--- src/rtl/rsc_encoder.sv ---
// LTE constituent RSC encoder: one (sys, par) pair per accepted bit, then three
// termination pairs; one-cycle latency, output register stalls input when out_ready is low.
module rsc_encoder #(
    parameter int KMAX = 6144,
    parameter int LW   = 13
) (
    input  logic          Clock,
    input  logic          Reset,
    input  logic          start,
    input  logic [LW-1:0] frame_len,
    output logic          len_err,
    input  logic          in_valid,
    output logic          in_ready,
    input  logic          in_bit,
    output logic          out_valid,
    input  logic          out_ready,
    output logic          out_sys,
    output logic          out_par,
    output logic          out_tail,
    output logic          out_last,
    output logic          busy
);

    typedef enum logic [1:0] {IDLE, DATA, TAIL, FLUSH} state_t;

    state_t        state_q, state_d;
    logic          s1_q, s1_d, s2_q, s2_d, s3_q, s3_d;
    logic [LW-1:0] cnt_q, cnt_d;
    logic [LW-1:0] k_q, k_d;
    logic [1:0]    tail_cnt_q, tail_cnt_d;
    logic          out_valid_q, out_valid_d;
    logic          out_sys_q, out_sys_d;
    logic          out_par_q, out_par_d;
    logic          out_tail_q, out_tail_d;
    logic          out_last_q, out_last_d;
    logic          len_err_q, len_err_d;

    logic          load_ok;
    logic          fb_a;

    // The output register may be reloaded when empty or drained this cycle.
    assign load_ok  = !out_valid_q || out_ready;
    assign in_ready = !Reset && (state_q == DATA) && load_ok;
    assign busy     = !Reset && (state_q != IDLE);
    assign fb_a     = in_bit ^ s2_q ^ s3_q;

    always_comb begin
        state_d     = state_q;
        s1_d        = s1_q;
        s2_d        = s2_q;
        s3_d        = s3_q;
        cnt_d       = cnt_q;
        k_d         = k_q;
        tail_cnt_d  = tail_cnt_q;
        out_valid_d = out_valid_q;
        out_sys_d   = out_sys_q;
        out_par_d   = out_par_q;
        out_tail_d  = out_tail_q;
        out_last_d  = out_last_q;
        len_err_d   = 1'b0;

        if (out_valid_q && out_ready) begin
            out_valid_d = 1'b0;
        end

        case (state_q)
            IDLE: begin
                if (start) begin
                    if (frame_len >= LW'(40) && frame_len <= LW'(KMAX)) begin
                        k_d        = frame_len;
                        s1_d       = 1'b0;
                        s2_d       = 1'b0;
                        s3_d       = 1'b0;
                        cnt_d      = '0;
                        tail_cnt_d = '0;
                        state_d    = DATA;
                    end else begin
                        len_err_d = 1'b1;
                    end
                end
            end
            DATA: begin
                if (in_valid && in_ready) begin
                    s1_d        = fb_a;
                    s2_d        = s1_q;
                    s3_d        = s2_q;
                    out_sys_d   = in_bit;
                    out_par_d   = fb_a ^ s1_q ^ s3_q;
                    out_tail_d  = 1'b0;
                    out_last_d  = 1'b0;
                    out_valid_d = 1'b1;
                    cnt_d       = cnt_q + LW'(1);
                    if (cnt_q + LW'(1) == k_q) begin
                        state_d = TAIL;
                    end
                end
            end
            TAIL: begin
                // Feedback input cancels the feedback sum, so a = 0 and the trellis drains to 000.
                if (load_ok) begin
                    s1_d        = 1'b0;
                    s2_d        = s1_q;
                    s3_d        = s2_q;
                    out_sys_d   = s2_q ^ s3_q;
                    out_par_d   = s1_q ^ s3_q;
                    out_tail_d  = 1'b1;
                    out_last_d  = (tail_cnt_q == 2'd2);
                    out_valid_d = 1'b1;
                    tail_cnt_d  = tail_cnt_q + 2'd1;
                    if (tail_cnt_q == 2'd2) begin
                        state_d = FLUSH;
                    end
                end
            end
            FLUSH: begin
                if (out_valid_q && out_ready) begin
                    state_d = IDLE;
                end
            end
            default: state_d = IDLE;
        endcase
    end

    always_ff @(posedge Clock) begin
        if (Reset) begin
            state_q     <= IDLE;
            s1_q        <= 1'b0;
            s2_q        <= 1'b0;
            s3_q        <= 1'b0;
            cnt_q       <= '0;
            k_q         <= '0;
            tail_cnt_q  <= '0;
            out_valid_q <= 1'b0;
            out_sys_q   <= 1'b0;
            out_par_q   <= 1'b0;
            out_tail_q  <= 1'b0;
            out_last_q  <= 1'b0;
            len_err_q   <= 1'b0;
        end else begin
            state_q     <= state_d;
            s1_q        <= s1_d;
            s2_q        <= s2_d;
            s3_q        <= s3_d;
            cnt_q       <= cnt_d;
            k_q         <= k_d;
            tail_cnt_q  <= tail_cnt_d;
            out_valid_q <= out_valid_d;
            out_sys_q   <= out_sys_d;
            out_par_q   <= out_par_d;
            out_tail_q  <= out_tail_d;
            out_last_q  <= out_last_d;
            len_err_q   <= len_err_d;
        end
    end

    assign out_valid = out_valid_q;
    assign out_sys   = out_sys_q;
    assign out_par   = out_par_q;
    assign out_tail  = out_tail_q;
    assign out_last  = out_last_q;
    assign len_err   = len_err_q;

endmodule

--- config.mk ---
export PLATFORM = ihp-sg13g2
export DESIGN_NAME = rsc_encoder
export DESIGN_NICKNAME = d
export VERILOG_FILES = /design/src/rtl/rsc_encoder.sv
export SDC_FILE = /design/constraint.sdc
export NUM_CORES = 1
export LEC_CHECK = 0
export BUFFER_PORTS_ARGS = -buffer_cell sg13g2_buf_4
export CORE_MARGIN = 25
export CORE_UTILIZATION = 40
export CTS_CLUSTER_SIZE = 6
export DETAILED_ROUTE_END_ITERATION = 8
export GPL_TIMING_DRIVEN = 0
export PLACE_DENSITY = 0.69
export SLEW_MARGIN = 10
export SYNTH_ARGS = -nofsm -noshare
export SYNTH_HDL_FRONTEND = slang
export SYNTH_SLANG_ARGS = --single-unit
--- constraint.sdc ---
create_clock -name Clock -period 4.1 [get_ports Clock]
set_clock_uncertainty 0.05 [all_clocks]
set_input_delay 0.205 -clock Clock [delete_from_list [all_inputs] [get_ports Clock]]
set_output_delay 0.205 -clock Clock [all_outputs]
set_load 0.02 [all_outputs]
==> results of run 1 <==
## cell families (layout without fill, tap and decap cells)
group,after synthesis,in the layout,share of synthesized area [%]
buf+inv,24,74,5.10
mux,5,5,2.04
simple gates,145,145,29.4
other cells,1,39,0.163
flops,39,39,43.0
xor+xnor,20,20,6.53
compound gates,63,63,13.8
## flip-flops by register name, summed over array words and instances, names as in the netlist
| name | flops |
|---|---|
| s1_q | 1 |
| out_valid | 1 |
| k_q | 13 |
| tail_cnt_q | 2 |
| s2_q | 1 |
| s3_q | 1 |
| out_sys | 1 |
| cnt_q | 13 |
| out_par | 1 |
| out_last | 1 |
| len_err | 1 |
| state_q | 2 |
| out_tail | 1 |
## power by group through the flow
stage          clock, µW  combinational, µW  sequential, µW
6_report             171               83.4             532
5_1_grt              194               92.4             532
4_1_cts              178               82.8             532
3_5_place_dp           0               82.6             539
3_3_place_gp           0               78.3             538
2_1_floorplan          0               50.6             538
## layout make-up
type	instances	area [µm²]	area share (%)
clock inverters	1	5.44	0.102
flip-flops and latches	39	1910	35.8
multi-input cells	233	2300	43.1
repair buffers	40	479	8.98
clock buffers	9	131	2.45
plain buffers	16	183	3.44
tie cells	39	283	5.31
inverters	8	43.5	0.816
## stage by stage
| stage | hold WS, ps | power, µW | util [%] |
|---|---|---|---|
| finish | 103 | 787 | 49.9 |
| CTS | 93.8 | 792 | 49.9 |
| floorplan | 233 | 589 | - |
| global route | 73.4 | 818 | 49.9 |
| global placement | 242 | 617 | 47.7 |
| detailed placement | 253 | 621 | 48.7 |
## how the worst min path moves through the flow
stage	startpoint	endpoint	slack (ps)	depth (start not counted)
2_1_floorplan	k_q[0]$_SDFFE_PP0P_	k_q[0]$_SDFFE_PP0P_	230	2
3_3_place_gp	out_sys$_SDFFE_PP0P_	out_sys$_SDFFE_PP0P_	240	2
3_5_place_dp	out_last$_SDFFE_PP0P_	out_last$_SDFFE_PP0P_	250	2
4_1_cts	frame_len[2]	k_q[2]$_SDFFE_PP0P_	90	3
5_1_grt	frame_len[2]	k_q[2]$_SDFFE_PP0P_	70	3
6_report	frame_len[1]	k_q[1]$_SDFFE_PP0P_	100	3
## cell usage in the layout, fill, tap and decap left out, types with 2 or more instances in the layout
| master | count |
|---|---|
| buf_2 | 2 |
| nand2_1 | 42 |
| xor2_1 | 4 |
| buf_1 | 23 |
| buf_8 | 3 |
| nor4_2 | 2 |
| a22oi_1 | 4 |
| buf_4 | 37 |
| a221oi_1 | 5 |
| and4_1 | 5 |
| nor2b_1 | 7 |
| or3_1 | 2 |
| o21ai_1 | 16 |
| and2_1 | 6 |
| a21oi_1 | 36 |
| nand3b_1 | 6 |
| inv_1 | 9 |
| tiehi | 39 |
| dfrbpq_1 | 39 |
| nor3_1 | 8 |
| nand2_2 | 3 |
| nor4_1 | 6 |
| nor2_1 | 30 |
| a21o_1 | 2 |
| nand4_1 | 10 |
| mux2_1 | 5 |
| nand3_1 | 9 |
| xnor2_1 | 16 |
| nand2b_1 | 8 |
## metal layers
metal,track usage [%],part of all wire [%],vias to the layer above
Metal3,8.04,42,40
Metal5,0,0,-
Metal2,13.8,56,993
Metal1,-,-,1207
Metal4,0.0760,2.1,0
## worst reg2reg max path: cells and delay by family, from the launching register on
| family | cells | stage delay [ps] |
|---|---|---|
| xor gates and xnor gates | 1 | 170 |
| AOI/OAI and AO/OA | 1 | 110 |
| DFF | 1 | 200 |
| and+or+nand+nor | 4 | 790 |
| buffers and inverters | 2 | 230 |
==> results.py, run 1 <==
metrics = {
    "setup_path": {
        "cp.arrival_ps": 1720,
        "worst_r2r_path_depth": 8,
        "cp-endpoint": "k_q[5]$_SDFFE_PP0P_",
        "r2r_setup_slack_ps": 2440,
        "reg2reg_to": "state_q[1]$_SDFFE_PP0P_",
        "cp_data_required_time_ps": 4150,
        "path_cells": "buf_4 -> nor4_1 -> nand4_1 -> a221oi_1 -> nand2_2 -> buf_8 -> buf_1 -> nand2_1 -> a21oi_1",
        "critPathCaptureType": "flop",
        "worstSetupPathDepth": 9,
        "cp_max_fo": 8,
        "r2r_start": "cnt_q[3]$_SDFFE_PP0P_",
        "path_buf_inv": 3,
        "cpPeakStageDelay_ps": 310,
        "startpoint": "frame_len[0]",
        "cp_slowest_cell": "nand4_1",
        "worstSetupStartpointType": "input pin",
        "criticalPathCategory": "input pin to flop",
        "critical-path-top-delay-family": "simple AND/OR/NAND/NOR gates",
    },
    "floorplanning": {
        "start_util_pct": 41.6,
        "placementRows": 27,
        "io_pins": 27,
        "fp.dieW_um": 155,
        "die_y_um": 155,
        "nWellTaps": 0,
        "core-area_um2": 10700,
        "die_area_um2": 24100,
    },
    "power_and_ir_drop": {
        "pwr-share-comb_pct": 10.6,
        "clockPowerShare_pct": 21.8,
        "leakagePower_uw": 0.352,
        "p_int_uw": 645,
        "switching_share_pct": 18.0,
        "seqPwrFrac_pct": 67.6,
        "power_switching_uw": 141,
        "peakVddDrop_uv": 3470,
        "pwr_density_cell_nw_per_um2": 147,
    },
    "drt": {
        "firstDrtPassIters": 4,
        "num_vias": 2240,
        "metal2Wirelength_mm": 4.97,
        "route.metal4.wl_um": 183,
        "vias_per_cell": 5.82,
        "drt-initial-drc-count": 161,
        "wirelength_mm": 8.93,
        "routedWlPerCell_um": 23.2,
        "route.metal3.wl_mm": 3.78,
        "ant_nets": 0,
        "drc": 0,
    },
    "cts": {
        "cts_inserted_buffers": 9,
        "cts_setup_buffers": 0,
        "ctsRootBufferMaster": "buf_4",
        "clockBufferDepth": 2,
        "ctsHtreeMaxLevel": 3,
        "cts_hold_buf": 0,
        "path_clk_slew_ps": 40,
        "clock_latency_ps": 230,
        "cts_tree": "built",
        "cts_resized": 0,
        "clock-sinks": 39,
    },
    "layout": {
        "synthToLayoutAreaGrowth_pct": 20.0,
        "n_antenna_cell": 0,
        "final_area_um2": 5330,
        "nets": 405,
        "nFillCells": 659,
        "fin_cells": 385,
        "layout-drive-gt1-share_pct": 12.2,
    },
    "timing": {
        "fin_ws_ps": 2440,
        "finalCritPeriodShare_pct": 40.6,
        "fmax_ghz": 0.601,
        "drv_fanout": 0,
        "rsz0062_at_grt": "false",
        "tns_ps": 0,
        "tightest_slew_ps": 300,
        "final-hold-violation-count": 0,
        "setup_viol": 0,
        "maxSlewViolCount": 0,
        "min_period_ps": 1660,
        "relSlewSlack_pct": 88.0,
    },
    "placement": {
        "place_area_um2": 5200,
        "io_buffers": 26,
        "gp_congestion": 0.481,
        "dpl_worst_slack_ps": 2220,
        "dp_cells": 375,
        "hpwl_mm": 7.00,
    },
    "worst_hold_path": {
        "holdCritPathClass": "input pin to flop",
    },
    "grt": {
        "track_usage_pct": 5.32,
        "antenna_found_initial": 0,
        "grt_pass1_vias": 2306,
        "grt_max_degree": 9,
        "grt_pass1_wl_mm": 14.5,
        "grt_overflow": 0,
    },
    "logic_synthesis": {
        "yosysWarnings": 1,
        "yosysSeqAreaShare_pct": 43.0,
        "ys_top_cells_by_area": "dfrbpq_1 43%, a21oi_1 7.4%, nand2_1 6.9%",
        "synthTopCellsByCount": "42 x nand2_1, 39 x dfrbpq_1, 36 x a21oi_1, 30 x nor2_1",
        "ys.flop_type": "dfrbpq_1",
        "syn_inst": 297,
        "synth.cell_area_um2": 4440,
        "yosysTopAreaCell": "dfrbpq_1",
        "synth.distinct_cells": 30,
        "synth_most_common_cell": "nand2_1",
        "ys_ff_latch": 39,
        "synth_top_cell_area_share_pct": 43.0,
        "syn_avg_cell_area_um2": 15.0,
    },
    "outcome": {
        "status": "finished, final reports clean",
    },
    "job": {
        "drv_cap": 0,
    },
}
No activity file was read; power rests on OpenSTA's default activity.
==> inputs of run 2 (changes only) <==
clock period = 1.55 ns   (was 4.1 ns; I/O delays follow)
==> run 2 against run 1 <==
  * Wire length up 6.6%
  * Clock-buffer cell count unchanged
  * Hold slack worse by 63 ps
  * Critical endpoint is now state_q[1]$_SDFFE_PP0P_
  * Largest cell class unchanged
  * Highest routed layer unchanged
==> results.py, run 2 (synthesis results as in run 1) <==
metrics = {
    "outcome": {
        "status": "finished, final reports clean",
    },
    "timing": {
        "relSlewSlack_pct": 90.7,
        "maxSlewViolCount": 0,
        "tns_ps": 0,
        "rsz0062_at_grt": "true",
        "final-hold-violation-count": 0,
        "drv_fanout": 0,
        "fin_worst_hold_slack_ps": 40.2,
        "min_period_ps": 1500,
        "fmax_ghz": 0.668,
        "fin_ws_ps": 52.1,
        "tightest_slew_ps": 233,
        "finalCritPeriodShare_pct": 96.6,
        "setup_viol": 0,
    },
    "floorplanning": {
        "fp.dieW_um": 155,
        "core-area_um2": 10700,
        "io_pins": 27,
        "start_util_pct": 41.6,
        "die_area_um2": 24100,
        "die_y_um": 155,
        "placementRows": 27,
        "nWellTaps": 0,
    },
    "drt": {
        "vias_per_cell": 5.82,
        "drc": 0,
        "firstDrtPassIters": 4,
        "route.metal4.wl_um": 454,
        "drt-initial-drc-count": 141,
        "num_vias": 2404,
        "routedWlPerCell_um": 23.0,
        "route.metal3.wl_mm": 3.95,
        "metal2Wirelength_mm": 5.11,
        "ant_nets": 0,
        "wirelength_mm": 9.51,
    },
    "job": {
        "drv_cap": 0,
    },
    "placement": {
        "io_buffers": 26,
        "hpwl_mm": 7.00,
        "place_area_um2": 5200,
        "gp_congestion": 0.481,
        "dpl_worst_slack_ps": -205,
    },
    "layout": {
        "nets": 433,
        "layout-drive-gt1-share_pct": 15.3,
        "final_cell_mix": "42 x nand2_1, 39 x tiehi, 37 x buf_4",
        "n_antenna_cell": 0,
        "final_area_um2": 5800,
        "synthToLayoutAreaGrowth_pct": 30.4,
        "post-route-util_pct": 54.3,
        "final_common_cell": "nand2_1",
        "largestRegisters": "cnt_q (13), k_q (13)",
        "nFillCells": 624,
    },
    "grt": {
        "grt_pass1_vias": 2417,
        "track_usage_pct": 5.52,
        "antenna_found_initial": 0,
        "grt_max_degree": 9,
        "grt_overflow": 0,
        "grt_pass1_wl_mm": 15.1,
    },
    "worst_hold_path": {
        "holdCritPathClass": "input pin to flop",
    },
    "cts": {
        "cts_inserted_buffers": 9,
        "cts_tree": "built",
        "clock_latency_ps": 220,
        "clock-sinks": 39,
        "path_clk_slew_ps": 40,
        "ctsHtreeMaxLevel": 3,
        "clockBufferDepth": 2,
        "ctsRootBufferMaster": "buf_4",
    },
    "power_and_ir_drop": {
        "peakVddDrop_uv": 3740,
        "pwr_density_cell_nw_per_um2": 365,
        "leakagePower_uw": 0.333,
    },
    "setup_path": {
        "cp_data_required_time_ps": 1610,
        "worstSetupStartpointType": "flop",
        "criticalPathCategory": "flop to flop",
        "cp_max_fo": 8,
        "critPathCaptureType": "flop",
        "cp.arrival_ps": 1550,
    },
}
-- run 2: cell count changes in the layout (fill, tap and decap cells not counted), sizes merged --
cell         change
dlygate4sd3     +15
buf             +13
-- run 2: final timing paths --
kind	end	start	cells past startpoint	slack, ps
max	state_q[1]$_SDFFE_PP0P_	cnt_q[0]$_SDFFE_PP0P_	9	50
min	tail_cnt_q[0]$_SDFFE_PP0P_	Reset	3	40
max reg2reg	state_q[1]$_SDFFE_PP0P_	cnt_q[0]$_SDFFE_PP0P_	9	50
min reg2reg	k_q[0]$_SDFFE_PP0P_	k_q[0]$_SDFFE_PP0P_	2	260
-- run 2: area by class of cell --
class	instances	area [µm²]	share of cell area, %
Clock buffer	9	131	2.25
Multi-Input combinational cell	233	2340	40.3
Timing Repair Buffer	68	889	15.3
Tie cell	39	283	4.88
Buffer	16	192	3.32
Clock inverter	1	5.44	0.0939
Sequential cell	39	1920	33.1
Inverter	8	43.5	0.751
-- run 2: what timing repair did --
| item | CTS | global route |
|---|---|---|
| hold buffers | 15 | 0 |
| resized for setup | 1 | 20 |
| endpoints found under the hold margin | 15 | 0 |
| endpoints found under the setup margin | 2 | 20 |
| setup buffers | 3 | 10 |
| pin swaps | 1 | 13 |
-- run 2: metal layers --
metal	track usage (%)	part of all wire [%]	up-vias
Metal1	-	-	1265
Metal2	14.5	54	1069
Metal3	8.10	41	70
Metal4	0.228	4.8	0
Metal5	0	0	-
-- run 2: where the power goes --
part / internal, µW / switching [µW]
Combinational: 124 / 130
Clock: 215 / 237
Sequential: 1390 / 13.6
-- run 2: critical path: stages (launching register included) --
cell	delay [ps]
dfrbpq_2	190
buf_8	70
buf_8	70
nand3_1	110
buf_8	120
nor3_2	140
xnor2_1	130
nand4_1	220
nor4_1	170
nand2b_1	100
-- run 2: through the flow --
stage          instances  power (µW)
6_report             413        2110
5_1_grt              413        2200
4_1_cts              403        2120
3_5_place_dp         375        1640
3_3_place_gp         361        1630
2_1_floorplan        335        1560
==> inputs of run 3 (changes only) <==
SETUP_SLACK_MARGIN = 0.1   (was default)
clock period = 1.6 ns   (was 1.55 ns; I/O delays follow)
==> run 3 against run 2 <==
  * Fmax grew 1.9%
  * Largest cell class unchanged
  * Power decreased by 3.0%
  * Flip-flop and latch count stayed put
  * Largest power group unchanged
==> results.py, run 3 (synthesis results as in run 1) <==
metrics = {
    "worst_hold_path": {
        "min_from": "Reset",
        "hold_path_depth": 3,
        "whs_endpoint": "tail_cnt_q[0]$_SDFFE_PP0P_",
        "holdCritPathClass": "input pin to flop",
    },
    "floorplanning": {
        "die_y_um": 155,
        "fp.dieW_um": 155,
        "start_util_pct": 41.6,
        "core-area_um2": 10700,
        "io_pins": 27,
        "nWellTaps": 0,
        "placementRows": 27,
        "die_area_um2": 24100,
    },
    "timing": {
        "tns_ps": 0,
        "fin_ws_ps": 130,
        "finalCritPeriodShare_pct": 91.9,
        "min_period_ps": 1470,
        "relSlewSlack_pct": 90.7,
        "tightest_slew_ps": 234,
        "rsz0062_at_grt": "true",
        "fmax_ghz": 0.680,
        "maxSlewViolCount": 0,
        "final-hold-violation-count": 0,
        "setup_viol": 0,
        "drv_fanout": 0,
    },
    "setup_path": {
        "cp.arrival_ps": 1530,
        "critPathCaptureType": "flop",
        "cp_data_required_time_ps": 1660,
        "worstSetupStartpointType": "flop",
        "worst_r2r_path_depth": 9,
        "reg2reg_to": "state_q[1]$_SDFFE_PP0P_",
        "cp_max_fo": 8,
        "r2r_start": "cnt_q[3]$_SDFFE_PP0P_",
        "r2r_setup_slack_ps": 130,
        "criticalPathCategory": "flop to flop",
    },
    "layout": {
        "final_common_cell": "nand2_1",
        "synthToLayoutAreaGrowth_pct": 30.6,
        "n_antenna_cell": 0,
        "layout-drive-gt1-share_pct": 15.7,
        "final_cell_mix": "42 x nand2_1, 39 x tiehi, 37 x dfrbpq_1",
        "largestRegisters": "cnt_q (13), k_q (13)",
        "final_area_um2": 5800,
        "fin_cells": 414,
        "nets": 434,
    },
    "cts": {
        "ctsRootBufferMaster": "buf_4",
        "cts_tree": "built",
        "clockBufferDepth": 2,
        "ctsHtreeMaxLevel": 3,
        "cts_inserted_buffers": 9,
        "path_clk_slew_ps": 50,
        "clock-sinks": 39,
        "clock_latency_ps": 230,
    },
    "placement": {
        "dpl_worst_slack_ps": -157,
        "io_buffers": 26,
        "hpwl_mm": 7.00,
        "gp_congestion": 0.481,
        "dp_cells": 375,
        "place_area_um2": 5200,
    },
    "grt": {
        "track_usage_pct": 5.52,
        "grt_pass1_wl_mm": 15.2,
        "grt_overflow": 0,
        "antenna_found_initial": 0,
        "grt_max_degree": 9,
        "grt_pass1_vias": 2418,
    },
    "drt": {
        "vias_per_cell": 5.85,
        "drc": 0,
        "drt-initial-drc-count": 158,
        "num_vias": 2422,
        "routedWlPerCell_um": 23.0,
        "wirelength_mm": 9.53,
        "firstDrtPassIters": 4,
        "ant_nets": 0,
    },
    "job": {
        "drv_cap": 0,
    },
    "power_and_ir_drop": {
        "leakagePower_uw": 0.335,
        "pwr_density_cell_nw_per_um2": 353,
        "peakVddDrop_uv": 3630,
    },
    "outcome": {
        "status": "finished, final reports clean",
    },
}
run 3: metrics by stage:
step                      hold WS, ps  total power, µW  util (%)
after floorplan                   133             1510         -
after global placement            206             1580      47.7
after detailed placement          212             1590      48.7
after CTS                        37.2             2050      52.6
after global routing             44.0             2130      54.3
final                            44.9             2050      54.3
run 3: how the worst max path moves through the flow:
stage,from,to,slack (ps),depth (start not counted)
after floorplan,cnt_q[4]$_SDFFE_PP0P_,state_q[1]$_SDFFE_PP0P_,320,6
after global placement,frame_len[0],k_q[1]$_SDFFE_PP0P_,50,8
after detailed placement,frame_len[0],k_q[5]$_SDFFE_PP0P_,-160,9
after CTS,cnt_q[0]$_SDFFE_PP0P_,state_q[1]$_SDFFE_PP0P_,90,9
after global routing,cnt_q[1]$_SDFFE_PP0P_,state_q[1]$_SDFFE_PP0P_,40,8
final,cnt_q[3]$_SDFFE_PP0P_,state_q[1]$_SDFFE_PP0P_,130,9
run 3: where the power goes:
part	switching (µW)	internal, µW
Combinational	126	121
Sequential	13.4	1350
Clock	231	208
run 3: timing repair:
| action | in CTS | in global routing |
|---|---|---|
| hold buffers | 15 | 0 |
| endpoints found under the setup margin | 15 | 22 |
| resized for setup | 3 | 20 |
| hold endpoints to repair | 15 | 0 |
| pin swaps | 3 | 11 |
| cloned | 0 | 0 |
| setup buffers | 4 | 10 |
run 3: layout make-up:
| cell class | count | area [µm²] |
|---|---|---|
| clock buffer | 9 | 131 |
| buffer | 16 | 194 |
| sequential | 39 | 1910 |
| clock inverter | 1 | 5.44 |
| fill | 614 | 4880 |
| inverter | 8 | 45.4 |
| multi-input combinational | 233 | 2340 |
| timing repair buffer | 69 | 891 |
| tie | 39 | 283 |
run 3: per-layer routing:
layer | wire length [µm] | GRT usage (%) | up-vias
Metal1 | - | - | 1262
Metal2 | 5240 | 14.5 | 1093
Metal3 | 3920 | 8.11 | 67
Metal4 | 360 | 0.228 | 0
Metal5 | 0 | 0 | -
run 3: critical path, stage by stage (launching register included):
cell	delay [ps]
dfrbpq_2	200
buf_8	70
buf_16	70
nand4_1	130
buf_2	130
nor4_2	210
xor2_1	160
a221oi_1	110
nor4_1	130
nand2b_1	100
